File: src/rtl/tlc_nway_phase_ctrl.sv
// tlc_nway_phase_ctrl
// N-phase traffic light controller with tick-based durations, demand-driven
// phase selection and actuated green extension.
// Optional feature: define TLC_EMERGENCY_EN to compile in emergency
// preemption. Without it, emg_req/emg_phase are accepted but ignored.
// Lamp group of phase k sits at lights[3k+2:3k], encoded {R,Y,G}.

module tlc_nway_phase_ctrl #(
  parameter int NUM_PHASES   = 4,
  parameter int TIMER_W      = 8,
  parameter int MIN_GREEN    = 5,
  parameter int MAX_GREEN    = 10,
  parameter int YELLOW_TICKS = 2,
  parameter int ALLRED_TICKS = 1,
  localparam int PW = (NUM_PHASES > 2) ? $clog2(NUM_PHASES) : 1
) (
  input  logic                    clk,
  input  logic                    rst,
  input  logic                    tick_en,
  input  logic [NUM_PHASES-1:0]   veh_req,
  input  logic                    emg_req,
  input  logic [PW-1:0]           emg_phase,
  output logic [3*NUM_PHASES-1:0] lights,
  output logic [PW-1:0]           cur_phase,
  output logic [1:0]              state
);

  localparam int LW  = 3 * NUM_PHASES;
  localparam int PW1 = PW + 1;

  // A programmed duration of zero behaves as a one-tick state, and the green
  // cap can never be shorter than the guaranteed green.
  localparam int MIN_I = (MIN_GREEN < 1) ? 1 : MIN_GREEN;
  localparam int MAX_I = (MAX_GREEN < MIN_I) ? MIN_I : MAX_GREEN;
  localparam int YEL_I = (YELLOW_TICKS < 1) ? 1 : YELLOW_TICKS;
  localparam int AR_I  = (ALLRED_TICKS < 1) ? 1 : ALLRED_TICKS;

  localparam logic [TIMER_W-1:0] T_ONE  = TIMER_W'(1);
  localparam logic [TIMER_W-1:0] MIN_D  = TIMER_W'(MIN_I);
  localparam logic [TIMER_W-1:0] MAX_M1 = TIMER_W'(MAX_I - 1);
  localparam logic [TIMER_W-1:0] YEL_D  = TIMER_W'(YEL_I);
  localparam logic [TIMER_W-1:0] AR_D   = TIMER_W'(AR_I);
  localparam logic [PW-1:0]      LAST_PHASE = PW'(NUM_PHASES - 1);
  localparam logic [LW-1:0]      ALL_RED = {NUM_PHASES{3'b100}};

  typedef enum logic [1:0] {
    ST_ALLRED = 2'b00,
    ST_GREEN  = 2'b01,
    ST_YELLOW = 2'b10
  } state_t;

  state_t                st_q, st_d;
  logic [TIMER_W-1:0]    timer_q, timer_d;
  logic [TIMER_W-1:0]    gcnt_q, gcnt_d;
  logic [PW-1:0]         phase_q, phase_d;
  logic [LW-1:0]         lights_q, lights_d;

  logic [2*NUM_PHASES-1:0] req_dbl;
  logic [NUM_PHASES-1:0]   req_rot;
  logic [NUM_PHASES-1:0]   req_tmp;
  logic [NUM_PHASES-1:0]   own_mask;
  logic                    own_only;
  logic                    found;
  int                      sum;
  logic [PW-1:0]           search_phase;
  logic                    green_done;
  logic                    emg_valid;

  // Lamp image for a given state/phase: every group red except the owner.
  function automatic logic [LW-1:0] lamp_decode(input state_t s, input logic [PW-1:0] p);
    logic [2:0]    grp;
    logic [LW-1:0] mask;
    case (s)
      ST_GREEN:  grp = 3'b001;
      ST_YELLOW: grp = 3'b010;
      default:   grp = 3'b100;
    endcase
    mask = LW'(3'b111) << (int'(p) * 3);
    return (ALL_RED & ~mask) | (LW'(grp) << (int'(p) * 3));
  endfunction

`ifdef TLC_EMERGENCY_EN
  // A preemption request only counts when it names an existing phase.
  assign emg_valid = emg_req && ({1'b0, emg_phase} < PW1'(NUM_PHASES));
`else
  logic unused_emg;
  assign unused_emg = ^{emg_req, emg_phase};
  assign emg_valid  = 1'b0;
`endif

  // Green may only be extended while its own approach is the sole demand.
  assign own_mask   = NUM_PHASES'(1) << phase_q;
  assign own_only   = (veh_req == own_mask);
  assign green_done = (timer_q <= T_ONE) && ((gcnt_q >= MAX_M1) || !own_only);

  // Next phase: first requesting approach after the current one, wrapping
  // round to the current one last; plain rotation when nothing is requested.
  always_comb begin
    req_dbl = {veh_req, veh_req};
    req_rot = NUM_PHASES'(req_dbl >> (int'(phase_q) + 1));
    req_tmp = '0;
    found   = 1'b0;
    sum     = int'(phase_q) + 1;
    for (int j = 0; j < NUM_PHASES; j++) begin
      req_tmp = req_rot >> j;
      if (!found && req_tmp[0]) begin
        found = 1'b1;
        sum   = int'(phase_q) + 1 + j;
      end
    end
    if (sum >= NUM_PHASES) begin
      sum = sum - NUM_PHASES;
    end
    search_phase = PW'(sum);
  end

  // Next-state, timer and lamp image; only emergency preemption and hold act
  // between ticks, everything else waits for tick_en.
  always_comb begin
    st_d    = st_q;
    timer_d = timer_q;
    gcnt_d  = gcnt_q;
    phase_d = phase_q;
    case (st_q)
      ST_ALLRED: begin
        if (tick_en) begin
          if (timer_q <= T_ONE) begin
            st_d    = ST_GREEN;
            timer_d = MIN_D;
            gcnt_d  = '0;
            phase_d = emg_valid ? emg_phase : search_phase;
          end else begin
            timer_d = timer_q - T_ONE;
          end
        end
      end
      ST_GREEN: begin
        if (emg_valid && (emg_phase != phase_q)) begin
          st_d    = ST_YELLOW;
          timer_d = YEL_D;
        end else if (emg_valid) begin
          timer_d = MIN_D;
          gcnt_d  = '0;
        end else if (tick_en) begin
          if (green_done) begin
            st_d    = ST_YELLOW;
            timer_d = YEL_D;
          end else begin
            if (timer_q > T_ONE) begin
              timer_d = timer_q - T_ONE;
            end
            if (gcnt_q != '1) begin
              gcnt_d = gcnt_q + T_ONE;
            end
          end
        end
      end
      ST_YELLOW: begin
        if (tick_en) begin
          if (timer_q <= T_ONE) begin
            st_d    = ST_ALLRED;
            timer_d = AR_D;
          end else begin
            timer_d = timer_q - T_ONE;
          end
        end
      end
      default: begin
        st_d    = ST_ALLRED;
        timer_d = AR_D;
      end
    endcase
    lights_d = lamp_decode(st_d, phase_d);
  end

  // State and registered lamp outputs; reset forces all-red immediately.
  always_ff @(posedge clk or negedge rst) begin
    if (!rst) begin
      st_q     <= ST_ALLRED;
      timer_q  <= AR_D;
      gcnt_q   <= '0;
      phase_q  <= LAST_PHASE;
      lights_q <= ALL_RED;
    end else begin
      st_q     <= st_d;
      timer_q  <= timer_d;
      gcnt_q   <= gcnt_d;
      phase_q  <= phase_d;
      lights_q <= lights_d;
    end
  end

  assign lights    = lights_q;
  assign cur_phase = phase_q;
  assign state     = st_q;

endmodule

File: config.mk
export PLATFORM = ihp-sg13g2
export DESIGN_NAME = tlc_nway_phase_ctrl
export DESIGN_NICKNAME = d
export VERILOG_FILES = /design/src/rtl/tlc_nway_phase_ctrl.sv
export SDC_FILE = /design/constraint.sdc
export NUM_CORES = 1
export LEC_CHECK = 0
export BUFFER_PORTS_ARGS = -buffer_cell sg13g2_buf_2
export CAP_MARGIN = 20
export CORE_MARGIN = 20
export CORE_UTILIZATION = 45
export DETAILED_ROUTE_END_ITERATION = 7
export GPL_ROUTABILITY_DRIVEN = 0
export PLACE_DENSITY = 0.72
export SETUP_SLACK_MARGIN = 0.05
export SLEW_MARGIN = 20
export SYNTH_ARGS = -nofsm -noshare
export SYNTH_HDL_FRONTEND = slang
export SYNTH_SLANG_ARGS = --single-unit
File: constraint.sdc
create_clock -name clk -period 4.8 [get_ports clk]
set_clock_uncertainty 0.2 [all_clocks]
set_input_delay 0.72 -clock clk [delete_from_list [all_inputs] [get_ports clk]]
set_output_delay 0.72 -clock clk [all_outputs]
set_load 0.03 [all_outputs]
==> results of run 1 <==
[power by group through the flow]
stage	clock network [mW]	logic, mW	registers (mW)
global route	0.143	0.0434	0.381
CTS	0.132	0.0392	0.381
detailed placement	0	0.0388	0.385
floorplan	0	0.0262	0.382
finish	0.129	0.0393	0.381
global placement	0	0.0380	0.384
[cells in the mapped netlist]
cell type	n
and2_1	4
or3_1	2
nand4_1	5
nor2_2	1
nor4_2	1
or4_1	2
nor3_2	1
and4_1	1
nor2b_1	3
and3_1	2
nor3_1	12
nor2_1	26
buf_1	2
nand2b_1	4
a22oi_1	4
nor4_1	4
xnor2_1	3
a21oi_1	11
nand3_1	14
a21o_1	13
nand2_2	1
inv_1	19
a221oi_1	3
buf_4	1
nand2_1	8
or2_1	4
nand3b_1	4
dfrbpq_1	32
o21ai_1	20
[cells by family (layout without fill, tap and decap cells)]
logic type	count (synthesis)	after routing	share of synthesized area
AOI/OAI and AO/OA	51	51	0.167
DFF	32	32	0.490
and+or+nand+nor	99	99	0.288
buffers and inverters	22	62	0.0414
xor gates and xnor gates	3	3	0.0136
[final timing paths]
| path | from | to | depth (start not counted) |
|---|---|---|---|
| setup / recovery | veh_req[2] | timer_q[2] | 8 |
| hold / removal | timer_q[7] | timer_q[7] | 1 |
| min in group asynchronous | rst | state[0] | 1 |
| setup reg to reg | timer_q[2] | lights[1] | 7 |
| max in group asynchronous | rst | gcnt_q[6] | 2 |
| hold reg to reg | timer_q[7] | timer_q[7] | 1 |
[through the flow]
step	hold slack (ns)	setup WS, ns	instances
2_1_floorplan	0.0766	2.91	207
3_3_place_gp	0.0962	2.65	238
3_5_place_dp	0.0984	2.62	238
4_1_cts	0.110	2.85	247
5_1_grt	0.122	2.75	247
6_report	0.106	2.83	247
[cell usage in the layout (no fill, tap or decap), types with 3 or more instances in the layout]
| cell type | netlist | layout |
|---|---|---|
| inv_1 | 19 | 19 |
| nor2_1 | 26 | 26 |
| buf_1 | 2 | 12 |
| and2_1 | 4 | 4 |
| nand2_1 | 8 | 8 |
| a221oi_1 | 3 | 3 |
| xnor2_1 | 3 | 3 |
| or2_1 | 4 | 4 |
| buf_4 | 1 | 9 |
| nand3b_1 | 4 | 4 |
| nand3_1 | 14 | 14 |
| buf_2 | 0 | 22 |
| nor3_1 | 12 | 12 |
| a22oi_1 | 4 | 4 |
| nor4_1 | 4 | 4 |
| dfrbpq_1 | 32 | 32 |
| a21o_1 | 13 | 13 |
| nand2b_1 | 4 | 4 |
| nand4_1 | 5 | 5 |
| nor2b_1 | 3 | 3 |
| a21oi_1 | 11 | 11 |
| o21ai_1 | 20 | 20 |
[layout make-up]
type                       instances  area share
sequential                        32       0.437
timing repair buffer              34      0.0799
clock buffer                       9      0.0364
inverter                          19      0.0288
multi-input combinational        153       0.418
[sequential cells by signal (all words and copies together), names as in the netlist]
name       flops
timer_q        8
state          2
lights        12
cur_phase      2
gcnt_q         8
[routing by layer]
metal	vias to the layer above	wire length (um)	GRT usage
Metal1	846	-	-
Metal4	2	133	0.000907
Metal5	-	1	0
Metal3	27	2650	0.0923
Metal2	700	2890	0.126
==> results by group, run 1 <==
Status
  – Status: finished, final reports clean

Power and ir drop
  – Internal Pwr Total: around 0.46 mW
  – Clock share of power: 0.236
  – P_sw: roughly 0.09 mW
  – Sequential share of power: 0.693
  – Power per cell area: between 150 and 200 nW/um^2
  – Leakage: 203 nW
  – Sw Ratio: 0.165
  – Logic gate share of total power: 0.072
  – Overall power: about 0.55 mW
  – Maximum vdd drop: 1.31 mV

Setup path
  – Slowest cell on the critical path: o21ai_1
  – Worst setup EP type: flop
  – Startpoint type of the worst setup path: primary input
  – Worst EP arrival: 1.85 ns
  – Delay-heaviest family, CP: compound AO/OA/AOI/OAI gates
  – Crit path largest cell delay: around 0.21 ns
  – Cell Chain, Critical Path: buf_2 -> nor2b_1 -> a22oi_1 -> or3_1 -> a21o_1 -> o21ai_1 -> a22oi_1 -> o21ai_1
  – Crit path buffers/inverters: 1
  – CP max FO: 5
  – Crit Path Class: in -> reg
  – Req. time, crit path: about 4.7 ns
  – Slack of the worst reg-to-reg path: 2.96 ns

Global route
  – Vias in the first global route: between 1500 and 2000
  – GRT Total Usage: 0.0537
  – Gr ovfl total: 0
  – Pin count of the biggest net entering global routing: 9
  – First-pass GRT wire length: approximately 9400 um
  – Initial antenna violation count: 0

Drt
  – DRC violations left: 0
  – Initial DRC count: 75
  – DR pass1 iterations: 4
  – Vias per cell: around 6.4
  – Final wirelength: around 5700 um
  – WL/cell: between 20 and 25 um
  – Total number of vias: between 1500 and 2000
  – Routed Antenna Nets: 0

STA
  – Finish-stage setup viols: 0
  – Final hold vios: 0
  – Final Critical Period: around 2 ns
  – Worst-margin pin slew: 0.262 ns
  – Fmax achieved: 509 MHz
  – TNS Setup: 0 ns
  – Slew Viols, Final: 0
  – Max-fanout violation count: 0
  – Period utilization: 0.409
  – RSZ-0062 raised after global routing: no
  – Worst rel slew slack: 0.895

Cells and area
  – Post-layout util: 0.538
  – Share of cells above drive strength 1: 0.142
  – FF+latch area: about 1600 um^2
  – Area Overhead vs Synth: 12.1%
  – Number of antenna diodes: 0
  – Fin nets: ~260
  – Fin area: 3590 um^2
  – Area of the multi-input gates: roughly 1500 um^2
  – Fill count: 397

Floorplanning
  – Starting Density: 0.480
  – Core area: 6670 um^2
  – Die width: ~120 um
  – Tapcell count: 0
  – I/O pin count: 26
  – Die Y: between 100 and 150 um
  – Row count: 21
  – Die ar.: ~15000 um^2

Synth
  – Share of the synthesized area in the top cell type: 0.490
  – Area leader, netlist: dfrbpq_1
  – Yosys cell types: 29
  – Syn Inst Count: about 210
  – Syn Area/Cell: about 15 um^2
  – Syn Nets: between 200 and 250
  – Top post-synthesis cells by area: dfrbpq_1, nor2_1, o21ai_1
  – Synthesized cell area: roughly 3200 um^2
  – Synth warn: 1
  – Sequential fraction of the synthesis area: 0.490
  – Flops & latches, synth: 32

Clock network
  – CTS tree: built
  – Max clock buf depth: 2
  – Clk sinks: 32
  – Clk Latency, worst-skew pair: about 0.22 ns
  – Cts hold-fix bufs: 0
  – Worst-path clk slew: roughly 0.04 ns
  – Root cell of the clock tree: buf_4
  – CTS resizes: 0
  – Setup Buffers After CTS: 0
  – CTS buffer count: 9
  – H-Tree Depth: 3

Placed design
  – # port buffers: 22
  – Post-DP HPWL: about 4200 um
  – Area post-placement: 3460 um^2

Flow run
  – Max-Cap Viols: 0

Hold path
  – Min-delay worst type: reg -> reg
No activity file was read; power rests on OpenSTA's default activity.
==> run 2: changes to the inputs <==
- PLACE_DENSITY: 0.72 -> 0.75
- clock period: 4.8 -> 1.7 ns (I/O delays scaled with it)
==> results by group, run 2 (synthesized netlist as in run 1, its figures left out) <==
Drt
  – DR pass1 iterations: 4
  – Wl on Metal2: 3350 um
  – DRC violations left: 0
  – Metal3 wire length: between 2000 and 2500 um
  – Routed Antenna Nets: 0
  – WL/cell: 22.8 um
  – Metal4 Routed Length: about 270 um
  – Vias per cell: between 6 and 7
  – Initial DRC count: about 110
  – Final wirelength: 6050 um
  – Total number of vias: between 1500 and 2000

Floorplanning
  – Starting Density: 0.480
  – I/O pin count: 26
  – Die width: around 120 um
  – Core area: 6670 um^2
  – Die ar.: ~15000 um^2
  – Row count: 21
  – Die Y: 124 um
  – Tapcell count: 0

Clock network
  – Worst-path clk slew: about 0.040 ns
  – Clk sinks: 32
  – H-Tree Depth: 3
  – CTS tree: built
  – CTS buffer count: 9
  – Max clock buf depth: 2
  – Clk Latency, worst-skew pair: between 0.2 and 0.25 ns
  – Root cell of the clock tree: buf_4

Cells and area
  – Most frequent cells in the layout: dfrbpq_1, buf_1, buf_2
  – Max reg flops: 12
  – Fin nets: between 200 and 300
  – Area Overhead vs Synth: 17.2%
  – Number of antenna diodes: 0
  – Share of cells above drive strength 1: 0.166
  – Most common cell after layout, fill and taps aside: dfrbpq_1

Hold path
  – Min-delay worst type: in -> reg

Global route
  – GRT Total Usage: 0.0567
  – Initial antenna violation count: 0
  – First-pass GRT wire length: slightly below 10000 um
  – Vias in the first global route: about 1700
  – Gr ovfl total: 0
  – Pin count of the biggest net entering global routing: 9

Setup path
  – Crit Path Class: reg -> reg
  – Worst setup EP type: flop
  – Worst EP arrival: between 1.5 and 2 ns
  – CP max FO: 5
  – Startpoint type of the worst setup path: flop
  – Req. time, crit path: between 1.5 and 2 ns

STA
  – Max-fanout violation count: 0
  – RSZ-0062 raised after global routing: yes
  – Final Critical Period: 1.70 ns
  – Worst-margin pin slew: ~0.24 ns
  – Period utilization: 1.00
  – Hold slack: 0.0519 ns
  – Setup ws final: -0.00344 ns
  – Final hold vios: 0
  – Worst rel slew slack: 0.905
  – Fmax achieved: just under 600 MHz
  – Finish-stage setup viols: 1
  – Slew Viols, Final: 0

Power and ir drop
  – Leakage: roughly 200 nW
  – Overall power: ~1.6 mW
  – Maximum vdd drop: about 9.9 mV
  – Power per cell area: about 420 nW/um^2

Flow run
  – Max-Cap Viols: 0

Placed design
  – # port buffers: 22
  – Post-place setup slack: ~0.038 ns
  – Post-DP HPWL: around 4600 um

Status
  – Failing checks: negative setup slack
  – Status: complete, but fails checks
## run 2: final cells by class
cell class,count,area (um^2)
Clock buffer,9,131
Fill cell,364,2920
Inverter,19,103
Multi-Input combinational cell,153,1510
Sequential cell,32,1570
Timing Repair Buffer,52,430
## run 2: layer usage
metal,vias up,track usage,part of all wire
Metal1,878,-,-
Metal2,711,0.145,0.55
Metal3,46,0.0854,0.40
Metal5,-,0,0.00033
Metal4,2,0.00393,0.044
## run 2: worst max-delay path, cell delays in order, from the launching register on
cell and delay [ns]:
dfrbpq_2 0.19, or4_1 0.22, or4_1 0.21, nor3_2 0.12, nand4_1 0.15, xnor2_1 0.24
buf_1 0.12, nand2b_1 0.09, nor2_1 0.04
## run 2: final timing paths
path	startpoint	depth (start not counted)	end	slack, ns
hold / removal	tick_en	2	timer_q[1]	0.05
min in group asynchronous	rst	1	gcnt_q[6]	0.06
setup reg to reg	timer_q[2]	8	lights[5]	-0.003
hold reg to reg	timer_q[7]	1	timer_q[7]	0.11
setup / recovery	timer_q[2]	8	lights[5]	-0.003
max in group asynchronous	rst	2	gcnt_q[2]	0.94
## run 2: metrics by stage
step                      utilization  cells  setup TNS, ns  cell area, um^2
after global routing            0.562    265          -1.20             3750
after global placement          0.532    250              0             3550
after CTS                       0.552    260              0             3680
after floorplan                     -    207              0             3200
final                           0.562    265       -0.00344             3750
after detailed placement        0.532    250              0             3550
## run 2: power breakdown
group	switching, mW	internal, mW	total, mW
logic	0.0706	0.0542	0.125
clock network	0.166	0.193	0.359
registers	0.0196	1.06	1.08
## run 2: repair_timing
action | in CTS | in global routing
pin swaps | 2 | 9
resized for setup | 0 | 5
setup buffers | 1 | 5
endpoints found under the setup margin | 9 | 27
hold buffers | 0 | 0
==> run 3: changes to the inputs <==
- CTS_CLUSTER_DIAMETER: default -> 200
- SETUP_SLACK_MARGIN: 0.05 -> 0.1
==> results by group, run 3 (synthesized netlist as in run 1, its figures left out) <==
STA
  – Final hold vios: 0
  – Final Critical Period: 1.74 ns
  – Period utilization: 1.02
  – Max-fanout violation count: 0
  – Worst rel slew slack: 0.906
  – Setup ws final: -0.0419 ns
  – Slew Viols, Final: 0
  – Fmax achieved: between 500 and 600 MHz
  – RSZ-0062 raised after global routing: yes
  – Finish-stage setup viols: 8
  – Worst-margin pin slew: roughly 0.23 ns

Floorplanning
  – I/O pin count: 26
  – Die Y: around 120 um
  – Core area: 6670 um^2
  – Tapcell count: 0
  – Die width: 124 um
  – Die ar.: 15500 um^2
  – Starting Density: 0.480
  – Row count: 21

Power and ir drop
  – Leakage: roughly 190 nW
  – Sequential share of power: 0.692
  – Clock share of power: 0.228
  – Maximum vdd drop: between 2 and 2.5 mV
  – Logic gate share of total power: 0.080
  – P_sw: 0.253 mW
  – Power per cell area: between 400 and 500 nW/um^2
  – Internal Pwr Total: 1.30 mW
  – Sw Ratio: 0.162

Cells and area
  – Final Non-Filler Cells: 270
  – Max reg flops: 12
  – Fin nets: around 280
  – Fill count: 360
  – Most frequent cells in the layout: dfrbpq_1, buf_1, nor2_1
  – Post-layout util: 0.575
  – Fin area: 3830 um^2
  – Area Overhead vs Synth: 19.9%
  – Share of cells above drive strength 1: 0.181
  – Number of antenna diodes: 0

Drt
  – Wl on Metal2: around 3500 um
  – Vias per cell: about 6.1
  – Total number of vias: approximately 1700
  – Metal4 Routed Length: 271 um
  – Metal3 wire length: about 2400 um
  – WL/cell: approximately 23 um
  – Final wirelength: 6180 um
  – Initial DRC count: 113
  – DR pass1 iterations: 4
  – Highest routed metal layer: Metal4
  – Routed Antenna Nets: 0
  – DRC violations left: 0

Clock network
  – CTS tree: built
  – Root cell of the clock tree: buf_4
  – Cts hold-fix bufs: 0
  – Max clock buf depth: 2
  – Clk sinks: 32
  – H-Tree Depth: 3
  – CTS buffer count: 9
  – Clk Latency, worst-skew pair: around 0.22 ns
  – Worst-path clk slew: roughly 0.040 ns

Global route
  – First-pass GRT wire length: ~10000 um
  – Vias in the first global route: around 1700
  – Pin count of the biggest net entering global routing: 9
  – GRT Total Usage: 0.0572
  – Gr ovfl total: 0
  – Initial antenna violation count: 0

Setup path
  – Worst EP arrival: between 1.5 and 2 ns
  – R2R depth: 9
  – Req. time, crit path: around 1.6 ns
  – Worst setup EP type: flop
  – Crit Path Class: reg -> reg
  – Startpoint type of the worst setup path: flop
  – CP max FO: 4

Hold path
  – Min-delay worst type: in -> reg
  – Hold-critical path depth: 2

Status
  – Failing checks: negative setup slack
  – Status: complete, but fails checks

Placed design
  – # port buffers: 22
  – Placed insts: 250
  – Area post-placement: around 3500 um^2
  – Post-DP HPWL: about 4600 um

Flow run
  – Max-Cap Viols: 0
run 3: layer usage:
metal / global-route usage / vias to the layer above
Metal1: - / 891
Metal2: 0.147 / 719
Metal3: 0.0859 / 40
Metal4: 0.00393 / 0
Metal5: 0 / -
run 3: final timing paths:
check                           startpoint    endpoint  slack [ns]
min in group asynchronous              rst   gcnt_q[6]        0.07
max in group asynchronous              rst   gcnt_q[2]        0.93
worst max-delay path            timer_q[3]   lights[9]       -0.04
worst min-delay path               tick_en  timer_q[1]        0.05
worst max register to register  timer_q[3]   lights[9]       -0.04
worst min register to register  timer_q[7]  timer_q[7]        0.10
run 3: power groups by stage:
stage / logic, mW / clock network (mW) / registers [mW]
detailed placement: 0.122 / 0 / 1.08
global placement: 0.115 / 0 / 1.08
floorplan: 0.0740 / 0 / 1.08
global route: 0.139 / 0.401 / 1.08
finish: 0.125 / 0.355 / 1.08
CTS: 0.123 / 0.370 / 1.07
run 3: layout make-up:
type,count,area (um^2),share of cell area
flip-flops and latches,32,1570,0.410
repair buffers,57,499,0.130
multi-input cells,153,1530,0.398
clock buffers,9,131,0.0341
inverters,19,103,0.0270
run 3: critical path, cell delays in order, from the launching register on:
cell and delay [ns]:
dfrbpq_2 0.19, or4_1 0.21, or4_1 0.23, nor3_2 0.11
buf_1 0.10, nand4_1 0.12, xnor2_1 0.14, buf_2 0.11
or2_1 0.13, nor2_1 0.07
run 3: metrics by stage:
step / setup WS [ns] / hold slack (ns) / power [mW] / setup TNS (ns)
3_3_place_gp: 0.0341 / 0.0944 / 1.20 / 0
5_1_grt: -0.136 / 0.0325 / 1.62 / -1.35
3_5_place_dp: 0.0380 / 0.0978 / 1.21 / 0
2_1_floorplan: 0.115 / 0.0766 / 1.15 / 0
6_report: -0.0419 / 0.0540 / 1.56 / -0.192
4_1_cts: 0.0267 / 0.0399 / 1.57 / 0
run 3: timing repair:
action | in CTS | in global routing
pin swaps | 4 | 11
cloned | 0 | 0
resized for setup | 0 | 11
endpoints found under the setup margin | 14 | 29
setup buffers | 4 | 7
